File: config.mk
export PLATFORM = asap7
export DESIGN_NAME = centroid_ctrl
export DESIGN_NICKNAME = d
export VERILOG_FILES = /design/src/rtl/centroid_ctrl.sv
export SDC_FILE = /design/constraint.sdc
export NUM_CORES = 1
export LEC_CHECK = 0
export ABC_AREA = 1
export BUFFER_PORTS_ARGS = -buffer_cell BUFx2_ASAP7_75t_R
export CAP_MARGIN = 5
export CORE_MARGIN = 1.5
export CORE_UTILIZATION = 56
export CORNER = BC
export DETAILED_ROUTE_END_ITERATION = 16
export PLACE_DENSITY_LB_ADDON = 0.15
export SLEW_MARGIN = 30
export SYNTH_ARGS = -nofsm -noshare
export SYNTH_HDL_FRONTEND = slang
export SYNTH_SLANG_ARGS = --single-unit
File: constraint.sdc
# times in ps, capacitances in fF
create_clock -name clk -period 524 [get_ports clk]
set_input_delay 26.2 -clock clk [delete_from_list [all_inputs] [get_ports clk]]
set_output_delay 26.2 -clock clk [all_outputs]
set_load 2 [all_outputs]
File: src/rtl/centroid_ctrl.sv
// Blob centroid controller: accumulates mask pixel statistics per frame, then runs one
// shared restoring divider for x and y. Optional macro CENTROID_ROUND_EN selects round-to-nearest.
module centroid_ctrl #(
    parameter int WIDTH  = 640,
    parameter int HEIGHT = 480,
    parameter int ACC_W  = 32,
    parameter int CNT_W  = 19
) (
    input  logic        clk,
    input  logic        reset,
    input  logic        pix_valid,
    input  logic        pix_sof,
    input  logic        pix_bit,
    output logic        pix_ready,
    output logic        busy,
    output logic        result_valid,
    output logic        found,
    output logic [10:0] x,
    output logic [10:0] y,
    output logic [2:0]  state_dbg
);

    localparam int COL_W  = $clog2(WIDTH);
    localparam int ROW_W  = $clog2(HEIGHT);
    localparam int ITER_W = $clog2(ACC_W);
    localparam logic [COL_W-1:0]  COL_LAST  = COL_W'(WIDTH - 1);
    localparam logic [ROW_W-1:0]  ROW_LAST  = ROW_W'(HEIGHT - 1);
    localparam logic [ITER_W-1:0] ITER_LAST = ITER_W'(ACC_W - 1);

    typedef enum logic [2:0] {
        IDLE  = 3'd0,
        ACCUM = 3'd1,
        DIV_X = 3'd2,
        DIV_Y = 3'd3,
        DONE  = 3'd4
    } state_t;

    // Handshake: a pixel transfers on a rising edge where pix_valid && pix_ready;
    // pix_ready depends only on state, never on pix_valid.
    state_t state_q, state_d;

    logic [COL_W-1:0]  col_q, col_base, col_nxt;
    logic [ROW_W-1:0]  row_q, row_base, row_nxt;
    logic [CNT_W-1:0]  count_q, count_nxt;
    logic [ACC_W-1:0]  sum_x_q, sum_x_nxt, sum_y_q, sum_y_nxt;
    logic [ACC_W-1:0]  dq_q, dq_nxt;
    logic [CNT_W-1:0]  rem_q, rem_nxt;
    logic [CNT_W:0]    rem_sh, rem_diff;
    logic              div_ge, unused_rem_msb;
    logic [ITER_W-1:0] iter_q;
    logic [10:0]       qx_q, qy_q;
    logic [ACC_W-1:0]  rnd_nxt, rnd_q;
    logic              accept, take, last_pix, div_last;

    assign accept   = pix_valid && pix_ready;
    assign take     = accept && (pix_sof || state_q == ACCUM);
    assign last_pix = (col_q == COL_LAST) && (row_q == ROW_LAST);
    assign div_last = (iter_q == ITER_LAST);

    // A start-of-frame pixel behaves as raster (0,0) with empty sums.
    assign col_base  = pix_sof ? '0 : col_q;
    assign row_base  = pix_sof ? '0 : row_q;
    assign col_nxt   = (col_base == COL_LAST) ? '0 : col_base + COL_W'(1);
    assign row_nxt   = (col_base == COL_LAST) ? row_base + ROW_W'(1) : row_base;
    assign count_nxt = (pix_sof ? '0 : count_q) + CNT_W'(pix_bit);
    assign sum_x_nxt = (pix_sof ? '0 : sum_x_q) + (pix_bit ? ACC_W'(col_base) : '0);
    assign sum_y_nxt = (pix_sof ? '0 : sum_y_q) + (pix_bit ? ACC_W'(row_base) : '0);

`ifdef CENTROID_ROUND_EN
    assign rnd_nxt = ACC_W'(count_nxt >> 1);
    assign rnd_q   = ACC_W'(count_q >> 1);
`else
    assign rnd_nxt = '0;
    assign rnd_q   = '0;
`endif

    // Restoring divider step: shift dividend MSB into remainder, quotient bit enters dq LSB.
    assign rem_sh         = {rem_q, dq_q[ACC_W-1]};
    assign div_ge         = (rem_sh >= {1'b0, count_q});
    assign rem_diff       = rem_sh - {1'b0, count_q};
    assign rem_nxt        = div_ge ? rem_diff[CNT_W-1:0] : rem_sh[CNT_W-1:0];
    assign unused_rem_msb = rem_diff[CNT_W];
    assign dq_nxt         = {dq_q[ACC_W-2:0], div_ge};

    always_ff @(posedge clk or posedge reset) begin
        if (reset) state_q <= IDLE;
        else       state_q <= state_d;
    end

    always_comb begin
        state_d   = state_q;
        pix_ready = 1'b0;
        busy      = 1'b0;
        case (state_q)
            IDLE: begin
                pix_ready = 1'b1;
                if (accept && pix_sof) state_d = ACCUM;
            end
            ACCUM: begin
                pix_ready = 1'b1;
                if (accept && !pix_sof && last_pix) state_d = DIV_X;
            end
            DIV_X: begin
                busy = 1'b1;
                if (div_last) state_d = DIV_Y;
            end
            DIV_Y: begin
                busy = 1'b1;
                if (div_last) state_d = DONE;
            end
            DONE: begin
                busy    = 1'b1;
                state_d = IDLE;
            end
            default: state_d = IDLE;
        endcase
    end

    assign state_dbg = state_q;

    always_ff @(posedge clk or posedge reset) begin
        if (reset) begin
            col_q        <= '0;
            row_q        <= '0;
            count_q      <= '0;
            sum_x_q      <= '0;
            sum_y_q      <= '0;
            dq_q         <= '0;
            rem_q        <= '0;
            iter_q       <= '0;
            qx_q         <= '0;
            qy_q         <= '0;
            x            <= '0;
            y            <= '0;
            found        <= 1'b0;
            result_valid <= 1'b0;
        end else begin
            result_valid <= 1'b0;
            case (state_q)
                IDLE, ACCUM: begin
                    if (take) begin
                        col_q   <= col_nxt;
                        row_q   <= row_nxt;
                        count_q <= count_nxt;
                        sum_x_q <= sum_x_nxt;
                        sum_y_q <= sum_y_nxt;
                    end
                    // Latch the x operand including the final pixel's contribution.
                    if (state_q == ACCUM && accept && !pix_sof && last_pix) begin
                        dq_q   <= sum_x_nxt + rnd_nxt;
                        rem_q  <= '0;
                        iter_q <= '0;
                    end
                end
                DIV_X: begin
                    iter_q <= iter_q + ITER_W'(1);
                    if (div_last) begin
                        qx_q   <= dq_nxt[10:0];
                        dq_q   <= sum_y_q + rnd_q;
                        rem_q  <= '0;
                    end else begin
                        dq_q   <= dq_nxt;
                        rem_q  <= rem_nxt;
                    end
                end
                DIV_Y: begin
                    iter_q <= iter_q + ITER_W'(1);
                    dq_q   <= dq_nxt;
                    rem_q  <= rem_nxt;
                    if (div_last) qy_q <= dq_nxt[10:0];
                end
                DONE: begin
                    // An empty frame divided by zero; its quotient is meaningless.
                    x            <= (count_q != '0) ? qx_q : '0;
                    y            <= (count_q != '0) ? qy_q : '0;
                    found        <= (count_q != '0);
                    result_valid <= 1'b1;
                end
                default: ;
            endcase
        end
    end

endmodule

==> results of run 1 <==
-- registers in the layout, summed over array words and instances, names as in the netlist, 3 cells and up --
| signal | count |
|---|---|
| state_dbg | 3 |
| y | 11 |
| x | 11 |
| sum_y_q | 32 |
| rem_q | 19 |
| row_q | 9 |
| dq_q | 32 |
| col_q | 10 |
| count_q | 19 |
| sum_x_q | 32 |
| qx_q | 11 |
| iter_q | 5 |
| qy_q | 11 |
-- power groups by stage --
stage	registers [mW]	clock network (mW)	logic [mW]
global route	0.396	0.558	0.122
detailed placement	0.404	0	0.114
floorplan	0.405	0	0.108
CTS	0.396	0.536	0.115
global placement	0.404	0	0.113
finish	0.396	0.531	0.116
-- per-stage QoR --
stage / std cells / instance area [sq um] / power, mW / utilization (%)
3_3_place_gp: 2046 / 235.2 / 0.5178 / 59.71
4_1_cts: 2090 / 241.9 / 1.046 / 61.41
5_1_grt: 2091 / 241.9 / 1.076 / 61.43
6_report: 2091 / 241.9 / 1.043 / 61.43
3_5_place_dp: 2046 / 235.2 / 0.5185 / 59.71
2_1_floorplan: 1919 / 232.8 / 0.5128 / -
-- cell families after synthesis --
logic type / Yosys count / synth area share, %
AO/OA/AOI/OAI: 444 / 22.88
XOR/XNOR: 106 / 7.647
adder cells (fa/ha/maj): 6 / 0.3843
buffers and inverters: 340 / 8.097
flip-flops: 207 / 35.06
other: 1 / 0.01954
AND/OR/NAND/NOR: 609 / 25.91
-- cell usage in the layout (no fill, tap or decap), types with 10 or more instances in the layout --
| master | synthesis | layout |
|---|---|---|
| BUFx2 | 49 | 41 |
| NOR2x1 | 210 | 210 |
| INVx1 | 265 | 263 |
| AND4x1 | 19 | 19 |
| AO21x1 | 105 | 105 |
| OAI22x1 | 39 | 39 |
| TIEHIx1 | 1 | 207 |
| AND3x1 | 56 | 56 |
| OA21x2 | 19 | 19 |
| XNOR2x2 | 18 | 18 |
| OA211x2 | 10 | 10 |
| DFFASRHQNx1 | 207 | 207 |
| XOR2x2 | 80 | 80 |
| NAND2x1 | 158 | 157 |
| OR4x1 | 13 | 13 |
| AND2x2 | 83 | 83 |
| AOI221x1 | 10 | 10 |
| AOI21x1 | 102 | 102 |
| BUFx8 | 0 | 27 |
| OAI21x1 | 136 | 136 |
| NAND3x1 | 22 | 22 |
-- worst min-delay path by stage --
stage / from / slack (ps) / cells after the start / end
6_report: reset / 6 / 5 / y[9]$_DFFE_PP0P_
2_1_floorplan: sum_y_q[7]$_DFFE_PP0P_ / 37 / 1 / sum_y_q[7]$_DFFE_PP0P_
3_5_place_dp: found$_DFFE_PP0P_ / 39 / 1 / found$_DFFE_PP0P_
5_1_grt: reset / 7 / 5 / x[8]$_DFFE_PP0P_
3_3_place_gp: sum_y_q[7]$_DFFE_PP0P_ / 38 / 1 / sum_y_q[7]$_DFFE_PP0P_
4_1_cts: reset / 2 / 4 / rem_q[14]$_DFFE_PP0P_
-- worst reg2reg max path, stage delays in order (launching register included) --
cell and delay, ps:
DFFASRHQNx1 54, INVx1 28, NAND2x1 19, INVx1 12
FAx1 35, AND3x1 27, OAI21x1 9, AOI21x1 14
NOR2x1 19, NOR2x1 12, NOR2x1 73, AND2x2 48
OAI21x1 10
-- per-layer routing --
| metal | up-vias | part of all wire (%) | track usage (%) |
|---|---|---|---|
| M5 | 0 | 1.6 | 1.208 |
| M7 | - | 0 | 0 |
| M3 | 763 | 51 | 22.33 |
| M4 | 51 | 9.2 | 1.697 |
| M2 | 8703 | 38 | 25.45 |
| M6 | 0 | 0 | 0 |
| M1 | 5760 | - | - |
-- cell type report --
class	instances	area [sq um]
fillers	2125	151.9
multi-input cells	1165	127.3
flip-flops and latches	207	78.47
inverters	274	12.20
tie cells	207	9.054
clock buffers	39	6.328
well taps	146	4.257
repair buffers	50	4.141
clock inverters	3	0.2187
==> results.py, run 1 <==
metrics = {
    "yosys": {
        "yosysMostFrequentCell": "INVx1",
        "synthDistinctLibCells": 49,
        "yosys.area.top_type": "DFFASRHQNx1",
        "synth_common_cells": "INVx1 (265), NOR2x1 (210), DFFASRHQNx1 (207), NAND2x1 (158), OAI21x1 (136)",
        "ys_ff_latch": 207,
        "syn_area_sq_um": 223.8,
        "synthFlopType": "DFFASRHQNx1",
        "yosysSeqAreaShare_pct": 35.06,
        "synth.top_cell.area_share_pct": 35.06,
        "synthArstFlopShare_pct": 100.0,
        "synthCells": 1713,
        "yosysWarnings": 1,
        "synth_area_leaders": "DFFASRHQNx1 (35%), NOR2x1 (8.2%), OAI21x1 (7.1%)",
        "syn_avg_cell_area_sq_um": 0.1307,
    },
    "power_and_ir_drop": {
        "p_leak_nw": 132.2,
        "p_int_mw": 0.7305,
        "comb_power_share_pct": 11.1,
        "p_sw_mw": 0.3121,
        "ir_worst_vdd_mv": 1.855,
        "p_seq_share_pct": 37.9,
        "power.density_nw_per_um2": 4310,
        "p_sw_share_pct": 29.93,
        "clkPwrFrac_pct": 50.9,
    },
    "place": {
        "post-dp-hpwl_um": 3423,
        "gp_congestion": 0.5926,
        "numPortBuffers": 33,
        "pre_cts_slack_ps": 144.1,
    },
    "sta": {
        "grt_setup_unrepaired": "no",
        "setup_viol": 0,
        "final_hold_viol_count": 0,
        "drv_slew": 0,
        "max_clock_freq_mhz": 2675,
        "finalWorstSetupSlack_ps": 150.2,
        "tightest_slew_ps": 215.1,
        "hold_slack_ps": 6.015,
        "fin_skew_ps": 5.817,
        "fin_crit_ps": 373.8,
        "fin_tns_setup_ps": 0,
        "finalCritPeriodShare_pct": 71.34,
        "slew_headroom_pct": 32.77,
    },
    "setup_path": {
        "crit_buf_inv": 2,
        "reg2reg_from": "count_q[0]$_DFFE_PP0P_",
        "r2r-end": "rem_q[9]$_DFFE_PP0P_",
        "worstSetupEndpointType": "register",
        "critPathSlowestCell": "NOR2x1",
        "critical_path.max_fanout": 22,
        "cp.arrival_ps": 433,
        "r2r_cells": 12,
        "crit_top_cell": "NOR2x1",
        "path_depth": 12,
        "startpoint": "count_q[0]$_DFFE_PP0P_",
        "critPathTopFamily": "simple AND/OR/NAND/NOR gates",
        "endpoint": "rem_q[9]$_DFFE_PP0P_",
        "cp_cell_sequence": "INVx1 > NAND2x1 > INVx1 > FAx1 > AND3x1 > OAI21x1 > AOI21x1 > NOR2x1 > NOR2x1 > NOR2x1 > AND2x2 > OAI21x1",
        "crit_required_ps": 583,
        "critPathMaxStageDelay_ps": 73,
        "start_kind": "register",
        "regToRegSetupSlack_ps": 150,
        "criticalPathCategory": "register to register",
    },
    "cells_and_area": {
        "syn_to_final_growth_pct": 8.084,
        "drive_above_1_share_pct": 17.94,
        "n_antenna_cell": 0,
        "fin_nets": 1936,
    },
    "job": {
        "max_cap_viol_count": 0,
    },
    "clocking": {
        "htree_levels": 1,
        "cts_tree": "done",
        "post_cts_resize_count": 0,
        "worstSkewPairLatency_ps": 74,
        "cts_sinks": 207,
        "cts_made_buffers": 25,
        "hold_buffers": 2,
        "root_buffer": "BUFx4",
        "clk_pin_slew_ps": 14,
        "cts_setup_buffers": 0,
        "cts.path.max_buffers": 3,
    },
    "floorplanning": {
        "io_pins": 34,
        "core-area_sq_um": 393.8,
        "start_util_pct": 56.84,
        "die_h_um": 22.99,
        "die_x_um": 22.99,
        "die_area_sq_um": 528.6,
        "num_rows": 73,
    },
    "routing": {
        "drc": 0,
        "dr.pass1.iters": 3,
        "ant_nets": 0,
        "route.m4.wl_um": 427,
        "wl_per_cell_um": 2.210,
        "vias": 15280,
        "wl_um": 4622,
        "detail_route.vias_per_cell": 7.306,
        "route.m3.wl_um": 2344,
        "drt-m2-wl_um": 1778,
        "first_iter_violations": 291,
    },
    "global_route": {
        "grt_max_degree": 77,
        "grt_pass1_wl_um": 7318,
        "grt_util_all_layers_pct": 10.46,
        "grt_pass1_vias": 14090,
        "grt_overflow_total": 0,
    },
    "outcome": {
        "status": "completed",
    },
    "worst_hold_path": {
        "hp-class": "input pin to asynchronous set/reset pin",
    },
}
Note: power is estimated with default switching activity, not from simulation.
==> run 2, diff against run 1 <==
==> constraint.sdc (replaced) <==
# times in ps, capacitances in fF
create_clock -name clk -period 310 [get_ports clk]
set_input_delay 15.5 -clock clk [delete_from_list [all_inputs] [get_ports clk]]
set_output_delay 15.5 -clock clk [all_outputs]
set_load 2 [all_outputs]
==> results.py, run 2 (synthesis results as in run 1) <==
metrics = {
    "outcome": {
        "status": "completed",
    },
    "sta": {
        "final_hold_viol_count": 0,
        "setup_viol": 0,
        "drv_slew": 0,
        "slew_headroom_pct": 54.14,
        "finalCritPeriodShare_pct": 92.43,
        "fin_skew_ps": 5.430,
        "fin_crit_ps": 286.5,
        "grt_setup_unrepaired": "no",
        "max_clock_freq_mhz": 3490,
        "tightest_slew_ps": 146.7,
        "finalWorstSetupSlack_ps": 23.48,
        "fin_tns_setup_ps": 0,
    },
    "routing": {
        "detail_route.vias_per_cell": 7.301,
        "drt-m2-wl_um": 1854,
        "wl_um": 4773,
        "ant_nets": 0,
        "dr.pass1.iters": 4,
        "route.m3.wl_um": 2394,
        "drc": 0,
        "first_iter_violations": 314,
        "vias": 15570,
        "wl_per_cell_um": 2.238,
        "route.m4.wl_um": 460,
    },
    "place": {
        "place_area_sq_um": 238.6,
        "post-dp-hpwl_um": 3618,
        "gp_congestion": 0.5660,
        "dp_cells": 2078,
        "pre_cts_slack_ps": 17.78,
        "numPortBuffers": 33,
    },
    "clocking": {
        "root_buffer": "BUFx4",
        "htree_levels": 1,
        "cts_setup_buffers": 0,
        "cts_sinks": 207,
        "worstSkewPairLatency_ps": 75,
        "clk_pin_slew_ps": 13,
        "cts.path.max_buffers": 3,
        "cts_tree": "done",
        "post_cts_resize_count": 0,
        "cts_made_buffers": 26,
    },
    "cells_and_area": {
        "fin_area_sq_um": 247.1,
        "reg_top3": "dq_q: 32 flops, sum_x_q: 32 flops, sum_y_q: 32 flops",
        "final_cell_mix": "INVx1 (263), NOR2x1 (210), DFFASRHQNx1 (207), TIEHIx1 (207), NAND2x1 (157)",
        "n_antenna_cell": 0,
        "fin_nets": 1974,
        "layout.cells.non_filler": 2133,
        "drive_above_1_share_pct": 19.68,
        "layout_commonest_cell": "INVx1",
        "syn_to_final_growth_pct": 10.39,
    },
    "global_route": {
        "grt_util_all_layers_pct": 10.85,
        "grt_pass1_wl_um": 7518,
        "m3_usage_pct": 22.53,
        "m4_usage_pct": 1.966,
        "grt_pass1_vias": 14060,
        "grt_overflow_total": 0,
        "grt_use_m2_pct": 27.06,
        "busiest_layer": "M2",
        "grt_max_degree": 63,
    },
    "setup_path": {
        "cp_cell_sequence": "NOR2x1 > AND4x1 > AND3x1 > AO21x1 > NAND2x2 > BUFx6f > BUFx3 > NAND2x1 > OAI21x1",
        "crit_required_ps": 377,
        "critPathSlowestCell": "DFFASRHQNx1",
        "critical_path.max_fanout": 54,
        "cp.arrival_ps": 353,
        "criticalPathCategory": "register to register",
        "critPathMaxStageDelay_ps": 56,
        "worstSetupEndpointType": "register",
        "reg2reg_from": "col_q[0]$_DFFE_PP0P_",
        "start_kind": "register",
        "startpoint": "col_q[0]$_DFFE_PP0P_",
    },
    "power_and_ir_drop": {
        "ir_worst_vdd_mv": 3.646,
        "power.total_mw": 1.884,
        "p_leak_nw": 138.0,
        "power.density_nw_per_um2": 7624,
    },
    "floorplanning": {
        "num_rows": 73,
        "die_h_um": 22.99,
        "die_x_um": 22.99,
        "io_pins": 34,
        "start_util_pct": 56.84,
        "die_area_sq_um": 528.6,
        "core-area_sq_um": 393.8,
    },
    "job": {
        "max_cap_viol_count": 0,
    },
    "worst_hold_path": {
        "hold_path_startpoint": "pix_sof",
        "hp-class": "input pin to register",
    },
}
[run 2: cell count changes in the layout (fill, tap and decap cells not counted), sizes merged]
cell	before	now
BUF	89	131
[run 2: repair_timing]
| item | CTS | global route |
|---|---|---|
| hold buffers | 6 | 0 |
| hold endpoints to repair | 72 | 0 |
| setup endpoints to repair | 0 | 0 |
[run 2: worst paths after layout]
| check | slack (ps) | cells after the start | endpoint |
|---|---|---|---|
| worst max-delay path | 23 | 9 | rem_q[12]$_DFFE_PP0P_ |
| worst min-delay path | 2 | 6 | dq_q[11]$_DFFE_PP0P_ |
| worst max register to register | 23 | 9 | rem_q[12]$_DFFE_PP0P_ |
| worst min register to register | 37 | 1 | y[2]$_DFFE_PP0P_ |
| max in group asynchronous | 167 | 10 | y[5]$_DFFE_PP0P_ |
| min in group asynchronous | 11 | 7 | row_q[8]$_DFFE_PP0P_ |
[run 2: critical path, delay by kind of cell (launching register included)]
kind                   cells  cell delay [ps]
AOI/OAI and AO/OA          2               31
buffers and inverters      2               66
DFF                        1               56
and+or+nand+nor            5               97
[run 2: per-layer routing]
layer / vias up / share of wire, %
M5: 0 / 1.3
M6: 0 / 0
M7: - / 0
M2: 8861 / 39
M4: 46 / 9.6
M3: 826 / 50
M1: 5841 / -
[run 2: area by class of cell]
type / instances / area [sq um]
multi-input combinational: 1165 / 127.3
fill: 2144 / 146.7
tap: 146 / 4.257
clock inverter: 3 / 0.2479
inverter: 274 / 12.22
clock buffer: 44 / 7.319
sequential: 207 / 78.47
tie: 207 / 9.054
timing repair buffer: 87 / 8.267
[run 2: metrics by stage]
step	utilization (%)	hold WS (ps)
after global routing	62.74	0.2361
final	62.74	2.037
after CTS	62.61	0.2460
after floorplan	-	36.88
after detailed placement	60.58	38.20
after global placement	60.58	37.94
[run 2: report_power, final]
group	switching (mW)	total, mW	internal [mW]
Sequential	0.0157	0.667	0.651
Combinational	0.147	0.213	0.0659
Clock	0.389	1.00	0.615
